### src/rtl/alu_seq_pkg.sv
// rtl/alu_seq_pkg.sv - op encodings and FSM states for alu_seq_param
// ALU_SEQ_MUL_EN adds the BUSY state used by the sequential multiply.
package alu_seq_pkg;

  localparam logic [2:0] OP_ADD = 3'b000;
  localparam logic [2:0] OP_SUB = 3'b001;
  localparam logic [2:0] OP_AND = 3'b010;
  localparam logic [2:0] OP_OR  = 3'b011;
  localparam logic [2:0] OP_XOR = 3'b100;
  localparam logic [2:0] OP_NOT = 3'b101;
  localparam logic [2:0] OP_MUL = 3'b110;
  localparam logic [2:0] OP_ILL = 3'b111;

`ifdef ALU_SEQ_MUL_EN
  typedef enum logic [1:0] {ST_IDLE = 2'd0, ST_DONE = 2'd1, ST_BUSY = 2'd2} state_t;
`else
  typedef enum logic [1:0] {ST_IDLE = 2'd0, ST_DONE = 2'd1} state_t;
`endif

endpackage

### src/rtl/alu_seq_core.sv
// rtl/alu_seq_core.sv - combinational datapath and flags for single-cycle ops
// MUL and the illegal op both produce a zero result here.
module alu_seq_core
  import alu_seq_pkg::*;
#(
  parameter int WIDTH = 8
) (
  input  logic [2:0]       op,
  input  logic [WIDTH-1:0] a,
  input  logic [WIDTH-1:0] b,
  input  logic             cin,
  output logic [WIDTH-1:0] result,
  output logic             cout,
  output logic             zero,
  output logic             ovf
);

  logic [WIDTH-1:0] b_eff;
  logic [WIDTH:0]   sum;

  always_comb begin
    b_eff  = (op == OP_SUB) ? ~b : b;
    sum    = {1'b0, a} + {1'b0, b_eff} + {{WIDTH{1'b0}}, cin};
    result = '0;
    cout   = 1'b0;
    ovf    = 1'b0;
    case (op)
      OP_ADD, OP_SUB: begin
        result = sum[WIDTH-1:0];
        cout   = sum[WIDTH];
        ovf    = (a[WIDTH-1] == b_eff[WIDTH-1]) && (sum[WIDTH-1] != a[WIDTH-1]);
      end
      OP_AND:         result = a & b;
      OP_OR:          result = a | b;
      OP_XOR:         result = a ^ b;
      OP_NOT:         result = ~a;
      OP_MUL, OP_ILL: result = '0;
    endcase
    zero = (result == '0);
  end

endmodule

### src/rtl/alu_seq_param.sv
// rtl/alu_seq_param.sv - registered ALU with valid/ready handshakes and FSM
// Define ALU_SEQ_MUL_EN for the WIDTH-cycle shift-add unsigned multiply on op 110.
module alu_seq_param
  import alu_seq_pkg::*;
#(
  parameter int WIDTH = 8
) (
  input  logic             clk,
  input  logic             rst,
  input  logic             in_valid,
  output logic             in_ready,
  input  logic [2:0]       op,
  input  logic [WIDTH-1:0] a,
  input  logic [WIDTH-1:0] b,
  input  logic             cin,
  output logic             out_valid,
  input  logic             out_ready,
  output logic [WIDTH-1:0] result,
  output logic [WIDTH-1:0] result_hi,
  output logic             cout,
  output logic             zero,
  output logic             ovf
);

  state_t           state_q, state_d;
  logic [WIDTH-1:0] res_q, res_d;
  logic             cout_q, cout_d, zero_q, zero_d, ovf_q, ovf_d;
  logic [WIDTH-1:0] core_result;
  logic             core_cout, core_zero, core_ovf;
  logic             accept;

`ifdef ALU_SEQ_MUL_EN
  localparam int CW = $clog2(WIDTH);
  logic [WIDTH-1:0]   res_hi_q, res_hi_d, mcand_q, mcand_d;
  logic [CW-1:0]      cnt_q, cnt_d;
  logic [WIDTH:0]     psum;
  logic [2*WIDTH-1:0] prod_next;
`endif

  alu_seq_core #(.WIDTH(WIDTH)) u_core (
    .op     (op),
    .a      (a),
    .b      (b),
    .cin    (cin),
    .result (core_result),
    .cout   (core_cout),
    .zero   (core_zero),
    .ovf    (core_ovf)
  );

  assign in_ready  = (state_q == ST_IDLE) || (state_q == ST_DONE && out_ready);
  assign accept    = in_valid && in_ready;
  assign out_valid = (state_q == ST_DONE);
  assign result    = res_q;
  assign cout      = cout_q;
  assign zero      = zero_q;
  assign ovf       = ovf_q;

`ifdef ALU_SEQ_MUL_EN
  // {res_hi_q, res_q} is the product accumulator; the multiplier shifts out of res_q.
  assign psum      = {1'b0, res_hi_q} + (res_q[0] ? {1'b0, mcand_q} : '0);
  assign prod_next = {psum, res_q[WIDTH-1:1]};
  assign result_hi = res_hi_q;
`else
  assign result_hi = '0;
`endif

  always_comb begin
    state_d = state_q;
    res_d   = res_q;
    cout_d  = cout_q;
    zero_d  = zero_q;
    ovf_d   = ovf_q;
`ifdef ALU_SEQ_MUL_EN
    res_hi_d = res_hi_q;
    mcand_d  = mcand_q;
    cnt_d    = cnt_q;
`endif
    if (state_q == ST_DONE && out_ready) state_d = ST_IDLE;
`ifdef ALU_SEQ_MUL_EN
    if (state_q == ST_BUSY) begin
      res_d    = prod_next[WIDTH-1:0];
      res_hi_d = prod_next[2*WIDTH-1:WIDTH];
      cnt_d    = cnt_q + CW'(1);
      if (cnt_q == CW'(WIDTH - 1)) begin
        state_d = ST_DONE;
        zero_d  = (prod_next == '0);
        cnt_d   = '0;
      end
    end
`endif
    if (accept) begin
      state_d = ST_DONE;
      res_d   = core_result;
      cout_d  = core_cout;
      zero_d  = core_zero;
      ovf_d   = core_ovf;
`ifdef ALU_SEQ_MUL_EN
      res_hi_d = '0;
      if (op == OP_MUL) begin
        state_d = ST_BUSY;
        mcand_d = a;
        res_d   = b;
        cnt_d   = '0;
        cout_d  = 1'b0;
        zero_d  = 1'b0;
        ovf_d   = 1'b0;
      end
`endif
    end
  end

  always_ff @(posedge clk) begin
    if (rst) begin
      state_q <= ST_IDLE;
      res_q   <= '0;
      cout_q  <= 1'b0;
      zero_q  <= 1'b0;
      ovf_q   <= 1'b0;
`ifdef ALU_SEQ_MUL_EN
      res_hi_q <= '0;
      mcand_q  <= '0;
      cnt_q    <= '0;
`endif
    end else begin
      state_q <= state_d;
      res_q   <= res_d;
      cout_q  <= cout_d;
      zero_q  <= zero_d;
      ovf_q   <= ovf_d;
`ifdef ALU_SEQ_MUL_EN
      res_hi_q <= res_hi_d;
      mcand_q  <= mcand_d;
      cnt_q    <= cnt_d;
`endif
    end
  end

endmodule
### config.mk
export PLATFORM = ihp-sg13g2
export DESIGN_NAME = alu_seq_param
export DESIGN_NICKNAME = d
export VERILOG_FILES = /design/src/rtl/alu_seq_pkg.sv /design/src/rtl/alu_seq_core.sv /design/src/rtl/alu_seq_param.sv
export SDC_FILE = /design/constraint.sdc
export NUM_CORES = 1
export LEC_CHECK = 0
export ABC_AREA = 1
export BUFFER_PORTS_ARGS = -buffer_cell sg13g2_buf_2
export CORE_MARGIN = 20
export CORE_UTILIZATION = 50
export CTS_CLUSTER_DIAMETER = 150
export DETAILED_ROUTE_END_ITERATION = 10
export MAX_ROUTING_LAYER = Metal4
export PLACE_DENSITY = 0.77
export SLEW_MARGIN = 20
export SYNTH_ARGS = -nofsm -noshare
export SYNTH_HDL_FRONTEND = slang
export SYNTH_SLANG_ARGS = --single-unit
### constraint.sdc
create_clock -name clk -period 3.3 [get_ports clk]
set_input_delay 0.33 -clock clk [delete_from_list [all_inputs] [get_ports clk]]
set_output_delay 0.33 -clock clk [all_outputs]
set_load 0.005 [all_outputs]
### ihp-sg13g2_excerpts/config.mk
# Some lines of ihp-sg13g2/config.mk
# The design's config.mk overrides what is set with ?=.
export DONT_USE_CELLS += \
sg13g2_lgcp_1 \
sg13g2_sighold \
sg13g2_slgcp_1 \
sg13g2_dfrbp_2
export CORE_MARGIN ?= 17.5
export PLACE_DENSITY ?= 0.65
export MIN_ROUTING_LAYER    ?= Metal2
export MAX_ROUTING_LAYER    ?= Metal5
### ihp-sg13g2_excerpts/tech.lef
# Some lines of ihp-sg13g2/lef/sg13g2_tech.lef
LAYER Metal1
  TYPE ROUTING ;
  DIRECTION HORIZONTAL ;
  PITCH 0.42 ;
  WIDTH 0.16 ;
END Metal1
LAYER Metal2
  TYPE ROUTING ;
  DIRECTION VERTICAL ;
  PITCH 0.48 ;
  WIDTH 0.20 ;
END Metal2
LAYER Metal3
  TYPE ROUTING ;
  DIRECTION HORIZONTAL ;
  PITCH 0.42 ;
  WIDTH 0.20 ;
END Metal3
LAYER Metal4
  TYPE ROUTING ;
  DIRECTION VERTICAL ;
  PITCH 0.48 ;
  WIDTH 0.20 ;
END Metal4
LAYER Metal5
  TYPE ROUTING ;
  DIRECTION HORIZONTAL ;
  PITCH 0.42 ;
  WIDTH 0.20 ;
END Metal5
# Some lines of ihp-sg13g2/lef/sg13g2_stdcell.lef
SITE CoreSite
  CLASS CORE ;
  SIZE 0.48 BY 3.78 ;
END CoreSite
### ihp-sg13g2_excerpts/setRC.tcl
# Some lines of ihp-sg13g2/setRC.tcl
# Resistance in kohm and capacitance in pF, per um of wire. Final timing uses extracted values instead.
set_layer_rc -layer Metal2 -resistance 2.53519E-03 -capacitance 1.69121E-04
set_layer_rc -layer Metal3 -resistance 1.54329E-03 -capacitance 1.82832E-04
set_layer_rc -layer Metal4 -resistance 6.31424E-04 -capacitance 1.66454E-04
set_layer_rc -layer Metal5 -resistance 6.84051E-04 -capacitance 8.57431E-05
set_wire_rc -signal -resistance 2.07259E-03 -capacitance 1.73072E-04
set_wire_rc -clock -resistance 2.48603E-03 -capacitance 1.44812E-04
### ihp-sg13g2_excerpts/cells.lib
/* An excerpt, not the whole library; the values are those that the flow read. It holds, for a
   selection of cell families, the type with the most total area after synthesis (run 1). Some cells
   of the worst setup path after synthesis (run 1) are included. Delay tables are given for some
   arcs of that path, cut to the rows and columns near its slews and loads. Where several tables fit
   an arc's edges, the slowest sets its delay; tables that set no delay on this path are left out.
   Further tables are examples, with their first few index points only. Everything else is left out.
   */
/* ihp-sg13g2/lib/sg13g2_stdcell_typ_1p20V_25C.lib */
library (sg13g2_stdcell_typ_1p20V_25C) {
  delay_model : table_lookup;
  capacitive_load_unit (1,pf);
  leakage_power_unit : "1pW";
  time_unit : "1ns";
  voltage_unit : "1V";
  nom_temperature : 25;
  nom_voltage : 1.2;
  operating_conditions (sg13g2_stdcell_typ_1p20V_25C) {
    process : 1;
    temperature : 25;
    voltage : 1.2;
  }
  lu_table_template (TIMING_DELAY_7x7ds1) {
    variable_1 : input_net_transition;
    variable_2 : total_output_net_capacitance;
  }
  power_lut_template (passive_POWER_7x1ds1) {
    variable_1 : input_transition_time;
  }
  cell (sg13g2_a21oi_1) {
    area : 9.072;
    pin (Y) {
      direction : "output";
      function : "!((A1*A2)+B1)";
      max_capacitance : 0.3;
      timing () {
        related_pin : "A1";
        timing_sense : negative_unate;
        timing_type : combinational;
        cell_rise (TIMING_DELAY_7x7ds1) {
          index_1 ("0.0186, 0.0966");
          index_2 ("0.001, 0.0234");
          values ( \
            "0.0469102, 0.178703", \
            "0.0726478, 0.211162" \
          );
        }
      }
    }
    pin (A1) {
      direction : "input";
      capacitance : 0.00301392;
      rise_capacitance : 0.00298592;
      fall_capacitance : 0.00304192;
    }
    pin (A2) {
      direction : "input";
      capacitance : 0.00304949;
      rise_capacitance : 0.00309582;
      fall_capacitance : 0.00300316;
    }
    pin (B1) {
      direction : "input";
      capacitance : 0.00287829;
      rise_capacitance : 0.0029488;
      fall_capacitance : 0.00280779;
    }
  }
  cell (sg13g2_and2_1) {
    area : 9.072;
    pin (X) {
      direction : "output";
      function : "(A*B)";
      max_capacitance : 0.3;
      timing () {
        related_pin : "A";
        timing_sense : positive_unate;
        timing_type : combinational;
        cell_fall (TIMING_DELAY_7x7ds1) {
          index_1 ("0.0186, 0.0966");
          index_2 ("0.001, 0.0234");
          values ( \
            "0.0563805, 0.112298", \
            "0.0899375, 0.147249" \
          );
        }
      }
    }
    pin (A) {
      direction : "input";
      capacitance : 0.00254256;
      rise_capacitance : 0.00254437;
      fall_capacitance : 0.00254074;
    }
    pin (B) {
      direction : "input";
      capacitance : 0.00253612;
      rise_capacitance : 0.0025895;
      fall_capacitance : 0.00248274;
    }
  }
  cell (sg13g2_dfrbpq_1) {
    area : 48.9888;
    cell_leakage_power : 510.516;
    pin (Q) {
      direction : "output";
      function : "IQ";
      max_capacitance : 0.3;
    }
    pin (CLK) {
      direction : "input";
      capacitance : 0.00276968;
      rise_capacitance : 0.00296935;
      fall_capacitance : 0.00253673;
      internal_power () {
        rise_power (passive_POWER_7x1ds1) {
          index_1 ("0.0186, 0.0966");
          values ( \
            "0.0110468, 0.0106605" \
          );
        }
      }
    }
    pin (D) {
      direction : "input";
      capacitance : 0.00141962;
      rise_capacitance : 0.00140953;
      fall_capacitance : 0.00142972;
    }
    pin (RESET_B) {
      direction : "input";
      capacitance : 0.00508666;
      rise_capacitance : 0.00509659;
      fall_capacitance : 0.00507838;
    }
    ff (IQ,IQN) {
      clear : "RESET_B'";
      clocked_on : "CLK";
      next_state : "D";
    }
  }
  cell (sg13g2_inv_1) {
    area : 5.4432;
    cell_leakage_power : 63.0032;
    pin (Y) {
      direction : "output";
      function : "!(A)";
      max_capacitance : 0.3;
    }
    pin (A) {
      direction : "input";
      capacitance : 0.00286745;
      rise_capacitance : 0.0029192;
      fall_capacitance : 0.00281571;
    }
  }
  cell (sg13g2_nand2_1) {
    area : 7.2576;
    cell_leakage_power : 81.2456;
    pin (Y) {
      direction : "output";
      function : "!(A*B)";
      max_capacitance : 0.3;
    }
    pin (A) {
      direction : "input";
      capacitance : 0.00288593;
      rise_capacitance : 0.00292764;
      fall_capacitance : 0.00284422;
    }
    pin (B) {
      direction : "input";
      capacitance : 0.00297812;
      rise_capacitance : 0.00309603;
      fall_capacitance : 0.0028602;
    }
  }
  cell (sg13g2_nand3_1) {
    area : 9.072;
    pin (Y) {
      direction : "output";
      function : "!(A*B*C)";
      max_capacitance : 0.3;
      timing () {
        related_pin : "A";
        timing_sense : negative_unate;
        timing_type : combinational;
        cell_fall (TIMING_DELAY_7x7ds1) {
          index_1 ("0.0186, 0.0966, 0.174");
          index_2 ("0.001, 0.0234");
          values ( \
            "0.0439296, 0.180243", \
            "0.0694206, 0.217081", \
            "0.0856332, 0.252329" \
          );
        }
      }
    }
    pin (A) {
      direction : "input";
      capacitance : 0.00287977;
      rise_capacitance : 0.00291574;
      fall_capacitance : 0.0028438;
    }
    pin (B) {
      direction : "input";
      capacitance : 0.00300949;
      rise_capacitance : 0.00311491;
      fall_capacitance : 0.00290407;
    }
    pin (C) {
      direction : "input";
      capacitance : 0.00297917;
      rise_capacitance : 0.00310025;
      fall_capacitance : 0.00285809;
    }
  }
  cell (sg13g2_nor2_2) {
    area : 10.8864;
    pin (Y) {
      direction : "output";
      function : "!(A+B)";
      max_capacitance : 0.3;
      timing () {
        related_pin : "A";
        timing_sense : negative_unate;
        timing_type : combinational;
        cell_rise (TIMING_DELAY_7x7ds1) {
          index_1 ("0.0186, 0.0966");
          index_2 ("0.001, 0.0234");
          values ( \
            "0.0393946, 0.106203", \
            "0.0627281, 0.136898" \
          );
        }
      }
    }
    pin (A) {
      direction : "input";
      capacitance : 0.00580332;
      rise_capacitance : 0.0057576;
      fall_capacitance : 0.00584904;
    }
    pin (B) {
      direction : "input";
      capacitance : 0.00560432;
      rise_capacitance : 0.00575112;
      fall_capacitance : 0.00545751;
    }
  }
  cell (sg13g2_o21ai_1) {
    area : 9.072;
    cell_leakage_power : 126.64;
    pin (Y) {
      direction : "output";
      function : "!((A1+A2)*B1)";
      max_capacitance : 0.3;
    }
    pin (A1) {
      direction : "input";
      capacitance : 0.00337155;
      rise_capacitance : 0.00346418;
      fall_capacitance : 0.00327892;
    }
    pin (A2) {
      direction : "input";
      capacitance : 0.0033406;
      rise_capacitance : 0.00352754;
      fall_capacitance : 0.00315366;
    }
    pin (B1) {
      direction : "input";
      capacitance : 0.00320963;
      rise_capacitance : 0.00329962;
      fall_capacitance : 0.00311964;
    }
  }
  cell (sg13g2_xnor2_1) {
    area : 14.5152;
    cell_leakage_power : 194.767;
    pin (Y) {
      direction : "output";
      function : "!(A^B)";
      max_capacitance : 0.3;
      timing () {
        related_pin : "B";
        timing_sense : positive_unate;
        timing_type : combinational;
        when : "A";
        cell_fall (TIMING_DELAY_7x7ds1) {
          index_1 ("0.0186, 0.0966, 0.174, 0.3294");
          index_2 ("0.001, 0.0234, 0.039");
          values ( \
            "0.0719399, 0.16319, 0.226812", \
            "0.103958, 0.197621, 0.261463", \
            "0.124748, 0.219568, 0.283388", \
            "0.154555, 0.252014, 0.315671" \
          );
        }
      }
    }
    pin (A) {
      direction : "input";
      capacitance : 0.00562179;
      rise_capacitance : 0.00565498;
      fall_capacitance : 0.0055886;
    }
    pin (B) {
      direction : "input";
      capacitance : 0.00508831;
      rise_capacitance : 0.00510961;
      fall_capacitance : 0.00506701;
    }
  }
}
# Use of the excerpt's cells after synthesis (run 1)
# synth_cells_by_type
cell_type	count	area_um2
dfrbpq_1	12	587.9
nand2_1	41	297.6
inv_1	35	190.5
xnor2_1	13	188.7
o21ai_1	16	145.2
a21oi_1	13	117.9
nand3_1	12	108.9
and2_1	3	27.2
nor2_2	1	10.9
types not in the excerpt (15)	60	582.1
total	206	2256.8

# Worst setup path after synthesis (run 1), arc by arc
# Ideal clock, no wire load.
# synth_path_start
path_type	input-to-reg
input_arrival_ns	0.3300
# synth_arcs
cell_type	arc	edge_in_out	input_transition_ns	fanout	output_load_pF	cell_delay_ns
nor2_2	A -> Y	fall -> rise	0.0000	3	0.0109	0.0626
nand2_2	A -> Y	rise -> fall	0.0605	8	0.0383	0.1300
xnor2_1	B -> Y	fall -> fall	0.1258	2	0.0079	0.1408
xnor2_1	B -> Y	fall -> fall	0.0678	3	0.0093	0.1266
o21ai_1	A1 -> Y	fall -> rise	0.0749	2	0.0092	0.1459
nand2_2	A -> Y	rise -> fall	0.1316	2	0.0080	0.0743
nand2_2	A -> Y	fall -> rise	0.0552	2	0.0087	0.0422
nand2_2	A -> Y	rise -> fall	0.0385	2	0.0083	0.0501
nand2_2	A -> Y	fall -> rise	0.0471	2	0.0092	0.0407
nand2_2	A -> Y	rise -> fall	0.0395	2	0.0080	0.0497
and2_1	A -> X	fall -> fall	0.0467	1	0.0031	0.0738
o21ai_1	B1 -> Y	fall -> rise	0.0235	1	0.0031	0.0352
nand2b_1	B -> Y	rise -> fall	0.0719	2	0.0057	0.0752
nor2_1	B -> Y	fall -> rise	0.0520	1	0.0031	0.0581
nand2_1	B -> Y	rise -> fall	0.0508	1	0.0031	0.0543
nor2_1	A -> Y	fall -> rise	0.0337	1	0.0029	0.0578
nand3_1	A -> Y	rise -> fall	0.0464	1	0.0030	0.0658
a21oi_1	A1 -> Y	fall -> rise	0.0599	1	0.0014	0.0630
# synth_capture
arrival_time_ns	1.6761
required_time_ns	3.1774
slack_ns	1.5012

==> impl_metrics.env, run 1 <==
export IMPL_p_sw_w=0.00009167
export IMPL_antenna_left=0
export IMPL_max_slew_worst_pin_slew_ns=0.5681
export IMPL_dieHeight_um=107.2
export IMPL_crit_required_ns=3.34
export IMPL_fin_crit_ns=1.980
export IMPL_start_util_pct=52.64
export IMPL_path_max_fanout=8
export IMPL_nets=281
export IMPL_fin_skew_ns=0.001146
export IMPL_cts_tree="done"
export IMPL_wl_metal2_mm=2.404
export IMPL_die_x_um=107.2
export IMPL_sequentialPowerShare_pct=58.4
export IMPL_setup_violations=0
export IMPL_root_buffer="buf_2"
export IMPL_cts_made_buffers=3
export IMPL_endpoint_kind="flop"
export IMPL_synth_area_um2=2257
export IMPL_cts_sinks=12
export IMPL_fmax_mhz=505.0
export IMPL_antenna_cells=0
export IMPL_reg2reg_setup_slack_ns=1.86
export IMPL_setup_ws_ns=1.320
export IMPL_clockBufferDepth=2
export IMPL_min_period_over_period_pct=60.00
export IMPL_clock_latency_ns=0.16
export IMPL_leakage_nw=107.9
export IMPL_synth_top_area_cell="dfrbpq_1"
export IMPL_vias=1334
export IMPL_grt_pass1_wl_mm=7.495
export IMPL_grt_max_degree=9
export IMPL_track_usage_pct=8.044
export IMPL_critPathArrivalTime_ns=2.02
export IMPL_synth_seq_cells=12
export IMPL_fin_tns_setup_ns=0
export IMPL_synth_cells=206
export IMPL_power_w=0.0003596
export IMPL_swShare_pct=25.49
export IMPL_h_tree_depth=1
export IMPL_synth_top_cell_area_share_pct=26.05
export IMPL_p_clk_share_pct=12.7
export IMPL_finalHoldViolCount=0
export IMPL_routabilityCongestion=0.6268
export IMPL_reg2reg_to="zero"
export IMPL_floorplan_core_area_um2=4287
export IMPL_overflow=0
export IMPL_die_area_um2=11490
export IMPL_worstSetupPathType="primary input to flop"
export IMPL_r2r_start="state_q[0]"
export IMPL_stdcell_area_um2=2684
export IMPL_startpoint="op[1]"
export IMPL_power_density_nw_per_um2=134.0
export IMPL_intPower_w=0.0002678
export IMPL_wl_per_cell_um=17.91
export IMPL_dp_slack_ns=1.164
export IMPL_drv_cap=0
export IMPL_placed_area_um2=2656
export IMPL_max_slew_margin_pct=77.34
export IMPL_fill_cells=266
export IMPL_drv_fanout=0
export IMPL_dp_hpwl_mm=3.894
export IMPL_clk_pin_slew_ns=0.06
export IMPL_final_max_slew_viol_count=0
export IMPL_comb_power_share_pct=28.9
export IMPL_cp_start_kind="primary input"
export IMPL_cts_resized=0
export IMPL_reg2reg_depth=11
export IMPL_drc=0
export IMPL_syn_avg_cell_area_um2=10.96
export IMPL_yosys_most_used_dff="dfrbpq_1"
export IMPL_cts_hold_buf=0
export IMPL_grt_pass1_vias=1369
export IMPL_hp_class="primary input to flop"
export IMPL_synth_yosys_seq_area_share_pct=26.05
export IMPL_synthTopCellsByArea="dfrbpq_1 (26%), nand2_1 (13%), inv_1 (8.4%), xnor2_1 (8.4%), o21ai_1 (6.4%)"
export IMPL_post_cts_setup_buffers=0
export IMPL_rows=17
export IMPL_synth_common_cells="nand2_1 (41), inv_1 (35), o21ai_1 (16)"
export IMPL_yosysWarnings=1
export IMPL_ys_types=24
export IMPL_rsz0062_at_grt="false"
export IMPL_routed_wl_metal3_mm=2.137
export IMPL_ios=45
export IMPL_irDropWorstVdd_mv=0.7022
export IMPL_avgViaCountPerCell=5.231
export IMPL_area_growth_pct=18.89
export IMPL_taps=0
export IMPL_crit_end="zero"
export IMPL_first_iter_violations=60
export IMPL_antenna_found_initial=0
export IMPL_drt_wl_total_mm=4.566
export IMPL_dr_pass1_iters=4
export IMPL_status="completed"
export IMPL_drive_gt1_share_pct=19.61
export IMPL_yosysMostFrequentCell="nand2_1"
export IMPL_wl_metal4_um=23
export IMPL_port_buffers=36
-- metal layers --
layer   up-vias  part of all wire, %  track usage [%]
Metal1      746                    -                -
Metal2      578                   53            14.45
Metal3       10                   47            9.275
Metal4        0                 0.50                0
Metal5        -                    0                -
-- worst min path at each step --
stage / startpoint / end / slack (ns) / cells after the start
3_3_place_gp: cout / cout / 0.29 / 2
3_5_place_dp: ovf / ovf / 0.29 / 2
6_report: rst / state_q[0] / 0.30 / 2
2_1_floorplan: cout / cout / 0.28 / 2
5_1_grt: rst / ovf / 0.29 / 2
4_1_cts: rst / cout / 0.30 / 2
-- registers in the layout, summed over array words and instances (netlist names) --
register  count
ovf           1
result        8
cout          1
state_q       1
zero          1
-- power groups by stage --
stage / Combinational (W) / Sequential, W / Clock, W
global route: 0.000118 / 0.000210 / 0.0000531
detailed placement: 0.000103 / 0.000214 / 0
global placement: 0.000101 / 0.000214 / 0
finish: 0.000104 / 0.000210 / 0.0000456
floorplan: 0.0000706 / 0.000214 / 0
CTS: 0.000103 / 0.000210 / 0.0000470
-- cell families after synthesis --
group                  synth area share [%]
XOR/XNOR                              8.361
buffers and inverters                 11.98
other                                0.6432
AND/OR/NAND/NOR                       34.33
flip-flops                            26.05
AO/OA/AOI/OAI                         18.64
-- cell usage in the layout (no fill, tap or decap) --
cell / synthesis / layout
tielo: 1 / 8
xnor2_1: 13 / 13
a22oi_1: 8 / 8
a21o_1: 1 / 1
inv_1: 35 / 35
a21oi_1: 13 / 13
and2_1: 3 / 3
nand2b_2: 1 / 1
nor2_1: 6 / 6
nor2b_1: 2 / 2
tiehi: 1 / 12
nand2_2: 9 / 9
nor3_1: 4 / 4
buf_1: 11 / 3
nor4_1: 1 / 1
dfrbpq_1: 12 / 12
buf_2: 0 / 39
nor2_2: 1 / 1
nand3_1: 12 / 12
a221oi_1: 4 / 4
nand3b_1: 2 / 2
o21ai_1: 16 / 16
nand4_1: 1 / 1
nand2_1: 41 / 41
nand2b_1: 8 / 8
-- stage by stage --
stage	utilization [%]	instances	hold slack, ns
6_report	62.59	255	0.2977
3_3_place_gp	61.96	252	0.2925
4_1_cts	62.59	255	0.2967
2_1_floorplan	-	224	0.2846
5_1_grt	62.59	255	0.2923
3_5_place_dp	61.96	252	0.2929
-- worst max-delay path, cell delays in order --
cell	delay, ns
buf_2	0.08
nor2_2	0.12
nand2_2	0.18
xnor2_1	0.16
xnor2_1	0.14
o21ai_1	0.17
nand2_2	0.08
nand2_2	0.05
nand2_2	0.05
nand2_2	0.04
nand2_2	0.05
nand2_2	0.04
nand2_2	0.06
nand2_1	0.05
nand2_2	0.07
nand2_1	0.06
nand2_1	0.05
nand3_1	0.06
nand3_1	0.09
a21oi_1	0.08
-- final cells by class --
cell class / instances / area [µm²] / share of cell area, %
repair buffers: 39 / 348.4 / 12.98
clock buffers: 3 / 27.22 / 1.014
inverters: 35 / 190.5 / 7.099
multi-input cells: 146 / 1384 / 51.59
tie cells: 20 / 145.2 / 5.409
flip-flops and latches: 12 / 587.9 / 21.91
No activity file was read; power rests on OpenSTA's default activity.
==> run 2: changes to the inputs <==
--- a/config.mk
+++ b/config.mk
@@ -5,14 +5,15 @@
 export SDC_FILE = /design/constraint.sdc
 export NUM_CORES = 1
 export LEC_CHECK = 0
-export ABC_AREA = 1
+export ABC_AREA = 0
 export BUFFER_PORTS_ARGS = -buffer_cell sg13g2_buf_2
+export CORE_ASPECT_RATIO = 0.7
 export CORE_MARGIN = 20
 export CORE_UTILIZATION = 50
 export CTS_CLUSTER_DIAMETER = 150
 export DETAILED_ROUTE_END_ITERATION = 10
 export MAX_ROUTING_LAYER = Metal4
-export PLACE_DENSITY = 0.77
+export PLACE_DENSITY = 0.7
 export SLEW_MARGIN = 20
 export SYNTH_ARGS = -nofsm -noshare
 export SYNTH_HDL_FRONTEND = slang
==> constraint.sdc (replaced) <==
create_clock -name clk -period 1.9 [get_ports clk]
set_input_delay 0.19 -clock clk [delete_from_list [all_inputs] [get_ports clk]]
set_output_delay 0.19 -clock clk [all_outputs]
set_load 0.005 [all_outputs]
==> run 2 against run 1 <==
  * The run now ends with setup timing unresolved
  * Total power rose to 2.6 times the previous value
  * Setup slack worse by 1.3 ns
  * Combinational power rose to 4.4 times the previous value
  * Hold slack lost 0.089 ns
  * Sequential power increased by 74%
  * Non-clock buffer count up 119
  * Final area rose by 110%
  * Sequential share of layout area shrank 11 points
  * Critical path type unchanged
  * Largest cell class unchanged
  * Largest power group is now combinational cells
==> impl_metrics.env, run 2 <==
export IMPL_ios=45
export IMPL_min_period_over_period_pct=100.0
export IMPL_cts_sinks=12
export IMPL_drc=0
export IMPL_synth_xor_area_share_pct=3.569
export IMPL_dp_hpwl_mm=10.46
export IMPL_clock_latency_ns=0.17
export IMPL_largest_register_ff_count=8
export IMPL_synthTopCellsByArea="dfrbpq_1 (13%), a21oi_1 (7.3%), nand3_1 (6.3%), o21ai_1 (6.3%), nor2_1 (6.0%)"
export IMPL_drv_fanout=0
export IMPL_synth_comb_area_leader="simple AND/OR/NAND/NOR gates"
export IMPL_drive_gt1_share_pct=15.10
export IMPL_stdcell_area_um2=5634
export IMPL_hp_class="primary input to flop"
export IMPL_h_tree_depth=1
export IMPL_die_area_um2=18240
export IMPL_setup_ws_ns=-0.0002280
export IMPL_fin_crit_ns=1.900
export IMPL_whs_ns=0.2082
export IMPL_start_util_pct=52.47
export IMPL_ys_types=39
export IMPL_reg2reg_setup_slack_ns=0.53
export IMPL_yosysMostFrequentCell="nor2_1"
export IMPL_dieHeight_um=119.1
export IMPL_r2r_start="state_q[0]"
export IMPL_worstSetupPathType="primary input to flop"
export IMPL_yosysWarnings=1
export IMPL_antenna_left=0
export IMPL_nets=569
export IMPL_area_growth_pct=25.91
export IMPL_fin_tns_setup_ns=-0.0002280
export IMPL_synth_seq_cells=12
export IMPL_yosys_area_share_simple_pct=46.07
export IMPL_rsz0062_at_grt="true"
export IMPL_min_path_cells=3
export IMPL_critPathArrivalTime_ns=1.95
export IMPL_first_iter_violations=180
export IMPL_synth_cells=413
export IMPL_hp_start="in_valid"
export IMPL_max_slew_margin_pct=87.17
export IMPL_crit_required_ns=1.95
export IMPL_max_slew_worst_pin_slew_ns=0.3217
export IMPL_avgViaCountPerCell=6.295
export IMPL_yosys_most_used_dff="dfrbpq_1"
export IMPL_grt_pass1_vias=3290
export IMPL_taps=0
export IMPL_drv_cap=0
export IMPL_violations="setup timing"
export IMPL_wl_per_cell_um=23.55
export IMPL_layout_cells_most_common_list="buf_1 (109), buf_2 (44), nor2_1 (37)"
export IMPL_routabilityCongestion=0.6238
export IMPL_rows=20
export IMPL_clockBufferDepth=2
export IMPL_clk_pin_slew_ns=0.05
export IMPL_overflow=0
export IMPL_die_x_um=153.1
export IMPL_fmax_mhz=526.3
export IMPL_power_density_nw_per_um2=166.1
export IMPL_finalHoldViolCount=0
export IMPL_cp_start_kind="primary input"
export IMPL_synth_common_cells="nor2_1 (37), a21oi_1 (36), nand2_1 (36)"
export IMPL_antenna_found_initial=0
export IMPL_placed_area_um2=5323
export IMPL_reg2reg_depth=10
export IMPL_synth_top_cell_area_share_pct=13.14
export IMPL_hold_path_end="state_q[0]"
export IMPL_cts_hold_buf=0
export IMPL_synth_compound_area_share_pct=21.53
export IMPL_cts_made_buffers=3
export IMPL_grt_max_degree=9
export IMPL_synth_area_um2=4474
export IMPL_vias=3418
export IMPL_final_max_slew_viol_count=0
export IMPL_synthMuxAreaShare_pct=2.879
export IMPL_postLayoutCoreUtil_pct=66.06
export IMPL_drt_wl_total_mm=12.79
export IMPL_irDropWorstVdd_mv=4.871
export IMPL_root_buffer="buf_4"
export IMPL_status="complete, but fails checks"
export IMPL_fin_skew_ns=0.002306
export IMPL_dr_pass1_iters=4
export IMPL_reg2reg_to="zero"
export IMPL_path_max_fanout=6
export IMPL_antenna_cells=0
export IMPL_port_buffers=36
export IMPL_grt_pass1_wl_mm=19.76
export IMPL_fill_cells=516
export IMPL_floorplan_core_area_um2=8528
export IMPL_synth_yosys_seq_area_share_pct=13.14
export IMPL_final_common_cell="buf_1"
export IMPL_track_usage_pct=12.59
export IMPL_synth_top_area_cell="dfrbpq_1"
export IMPL_endpoint_kind="flop"
export IMPL_setup_violations=1
export IMPL_syn_avg_cell_area_um2=10.83
export IMPL_cts_tree="done"
export IMPL_leakage_nw=198.8
-- run 2: worst max path at each step --
stage | startpoint | end | slack, ns
final | op[0] | zero | -0.0002
after global routing | b[1] | zero | -0.09
after CTS | op[0] | zero | 0.03
after detailed placement | op[0] | zero | -0.22
after global placement | op[0] | zero | -0.15
after floorplan | op[0] | zero | 0.05
-- run 2: cell type report --
cell class	count	area, µm²	area share, %
Sequential cell	12	587.9	10.43
Tie cell	20	145.2	2.576
Timing Repair Buffer	158	1321	23.45
Multi-Input combinational cell	331	3429	60.87
Clock buffer	3	43.55	0.7729
Inverter	19	107.1	1.900
-- run 2: through the flow --
step	power (W)	worst slack [ns]	instances
3_5_place_dp	0.0007839	-0.2190	531
3_3_place_gp	0.0007717	-0.1487	531
6_report	0.0009355	-0.0002280	543
5_1_grt	0.0009874	-0.09089	543
2_1_floorplan	0.0006466	0.04680	431
4_1_cts	0.0008976	0.02969	534
-- run 2: kinds of logic (layout without fill, tap and decap cells) --
group           Yosys count  in the layout
compound gates           95             95
xor+xnor                 11             11
buf+inv                  68            180
mux                       7              7
flops                    12             12
simple gates            218            218
other cells               2             20
-- run 2: where the power goes --
group	switching [W]	internal, W
sequential	0.00000509	0.000361
combinational	0.000266	0.000190
clock	0.0000551	0.0000582
-- run 2: what timing repair did --
item	in CTS	in global routing
setup endpoints to repair	1	3
pin swaps	0	27
setup buffers	0	12
cloned	0	0
gates resized for setup	1	26
hold endpoints to repair	0	0
-- run 2: critical path, cell delays in order --
cell      delay (ns)
buf_8           0.05
buf_8           0.06
nand2b_2        0.04
buf_2           0.08
buf_8           0.08
nor2_2          0.13
xnor2_1         0.10
a221oi_1        0.17
buf_2           0.13
nor4_2          0.04
buf_2           0.11
buf_1           0.09
nor3_2          0.15
a21oi_2         0.06
nor4_2          0.15
nand4_1         0.17
o21ai_1         0.12
-- run 2: metal layers --
layer	up-vias	track usage [%]	wire, µm
Metal1	1704	-	-
Metal4	0	0	517
Metal2	1594	21.54	6210
Metal5	-	-	0
Metal3	120	15.28	6061
==> run 3: changes to the inputs <==
--- a/config.mk
+++ b/config.mk
@@ -13,7 +13,7 @@
 export CTS_CLUSTER_DIAMETER = 150
 export DETAILED_ROUTE_END_ITERATION = 10
 export MAX_ROUTING_LAYER = Metal4
-export PLACE_DENSITY = 0.7
+export PLACE_DENSITY = 0.81
 export SLEW_MARGIN = 20
 export SYNTH_ARGS = -nofsm -noshare
 export SYNTH_HDL_FRONTEND = slang
==> run 3 against run 2 <==
  * The flow still finishes with violations (setup timing)
  * Fmax shrank 2.4%
  * Sequential power is essentially flat
  * Combinational power is essentially flat
  * Critical path type unchanged
  * Clock skew is essentially flat
  * Die area is the same
  * Cell count shrank 0.74%
  * Setup slack lost 0.047 ns
  * Non-clock buffer count shrank 4
  * Largest power group unchanged
  * Highest routed layer unchanged
  * Hold slack lost 0.0085 ns
  * Flip-flop and latch count is the same
  * Clock-buffer cell count is the same
==> impl_metrics.env, run 3 (synthesis results as in run 2) <==
export IMPL_max_slew_worst_pin_slew_ns=0.3089
export IMPL_first_iter_violations=280
export IMPL_postLayoutCoreUtil_pct=65.38
export IMPL_leakage_nw=209.1
export IMPL_hp_class="primary input to flop"
export IMPL_min_period_over_period_pct=102.5
export IMPL_final_max_slew_viol_count=0
export IMPL_floorplan_core_area_um2=8528
export IMPL_cts_made_buffers=3
export IMPL_startpoint="op[0]"
export IMPL_status="complete, but fails checks"
export IMPL_taps=0
export IMPL_clockBufferDepth=2
export IMPL_r2r_start="state_q[0]"
export IMPL_path_max_fanout=5
export IMPL_fill_cells=486
export IMPL_max_slew_margin_pct=87.68
export IMPL_nets=565
export IMPL_wl_per_cell_um=23.44
export IMPL_crit_required_ns=1.94
export IMPL_setup_ws_ns=-0.04702
export IMPL_irDropWorstVdd_mv=3.319
export IMPL_antenna_left=0
export IMPL_power_density_nw_per_um2=167.1
export IMPL_rsz0062_at_grt="true"
export IMPL_endpoint_kind="flop"
export IMPL_die_area_um2=18240
export IMPL_largest_register_ff_count=8
export IMPL_drc=0
export IMPL_setup_violations=1
export IMPL_fin_crit_ns=1.947
export IMPL_dieHeight_um=119.1
export IMPL_drv_cap=0
export IMPL_drv_fanout=0
export IMPL_antenna_found_initial=0
export IMPL_finalHoldViolCount=0
export IMPL_violations="setup timing"
export IMPL_overflow=0
export IMPL_worstSetupPathType="primary input to flop"
export IMPL_clk_pin_slew_ns=0.04
export IMPL_antenna_cells=0
export IMPL_root_buffer="buf_4"
export IMPL_cts_hold_buf=0
export IMPL_hp_start="in_valid"
export IMPL_power_w=0.0009319
export IMPL_layout_cells_most_common_list="buf_1 (100), buf_2 (48), nor2_1 (37)"
export IMPL_cp_start_kind="primary input"
export IMPL_ios=45
export IMPL_area_growth_pct=24.61
export IMPL_routabilityCongestion=0.6496
export IMPL_drive_gt1_share_pct=15.21
export IMPL_clock_latency_ns=0.17
export IMPL_whs_ns=0.1997
export IMPL_cts_sinks=12
export IMPL_fmax_mhz=513.6
export IMPL_dp_hpwl_mm=10.25
export IMPL_vias=3457
export IMPL_reg2reg_setup_slack_ns=0.41
export IMPL_dr_pass1_iters=5
export IMPL_cts_tree="done"
export IMPL_avgViaCountPerCell=6.414
export IMPL_rows=20
export IMPL_critPathArrivalTime_ns=1.99
export IMPL_final_common_cell="buf_1"
export IMPL_fin_skew_ns=0.002753
export IMPL_port_buffers=36
export IMPL_track_usage_pct=12.68
export IMPL_ff_latch_area_um2=587.9
export IMPL_multiInputGateArea_um2=3397
export IMPL_grt_pass1_vias=3250
export IMPL_start_util_pct=52.47
export IMPL_drt_wl_total_mm=12.63
export IMPL_grt_pass1_wl_mm=19.68
export IMPL_grt_max_degree=9
export IMPL_die_x_um=153.1
export IMPL_h_tree_depth=1
==> run 3: cell count changes in the layout (fill, tap and decap cells not counted), sizes merged <==
| cell | before | now |
|---|---|---|
| buf | 161 | 157 |
==> run 3: critical path, stage by stage <==
cell and delay (ns):
buf_2 0.07, nor2b_2 0.15, buf_8 0.11, nand2_2 0.07, buf_4 0.10, nand3_1 0.04, a221oi_1 0.10, nor4_2 0.31
nor4_2 0.10, or4_1 0.23, nor4_2 0.18, nand4_1 0.19, o21ai_1 0.13
==> run 3: metrics by stage <==
step | TNS [ns] | instance area [µm²] | setup slack, ns | std cells
after floorplan | 0 | 4605 | 0.04680 | 431
after global placement | -0.1070 | 5296 | -0.08182 | 527
after detailed placement | -0.4180 | 5296 | -0.1791 | 527
after CTS | 0 | 5351 | 0.01165 | 530
after global routing | -0.2741 | 5576 | -0.1629 | 539
final | -0.04702 | 5576 | -0.04702 | 539
==> run 3: final timing paths <==
path | endpoint | cells past startpoint
min reg2reg | cout | 2
max | zero | 13
min | state_q[0] | 3
max reg2reg | zero | 10
==> run 3: layer usage <==
layer   track usage, %  vias to the layer above  share of wire [%]  wire, µm
Metal1               -                     1698                  -         -
Metal2           22.13                     1576                 47      5915
Metal3           15.07                      183                 47      5961
Metal4               0                        0                6.0       755
Metal5               -                        -                  0         0
==> run 3: area by class of cell <==
type / count / area share, %
timing repair buffer: 154 / 23.27
clock buffer: 3 / 0.7810
sequential: 12 / 10.54
tie: 20 / 2.603
multi-input combinational: 331 / 60.92
inverter: 19 / 1.887
==> run 3: report_power, final <==
| group | switching (W) | internal (W) |
|---|---|---|
| Combinational | 0.000262 | 0.000192 |
| Sequential | 0.00000516 | 0.000361 |
| Clock | 0.0000537 | 0.0000581 |
| Total | 0.000320 | 0.000611 |
==> run 3: timing repair <==
action / in CTS / in global routing
pin swaps: 1 / 25
setup endpoints to repair: 1 / 3
resized for setup: 1 / 22
setup buffers: 0 / 10
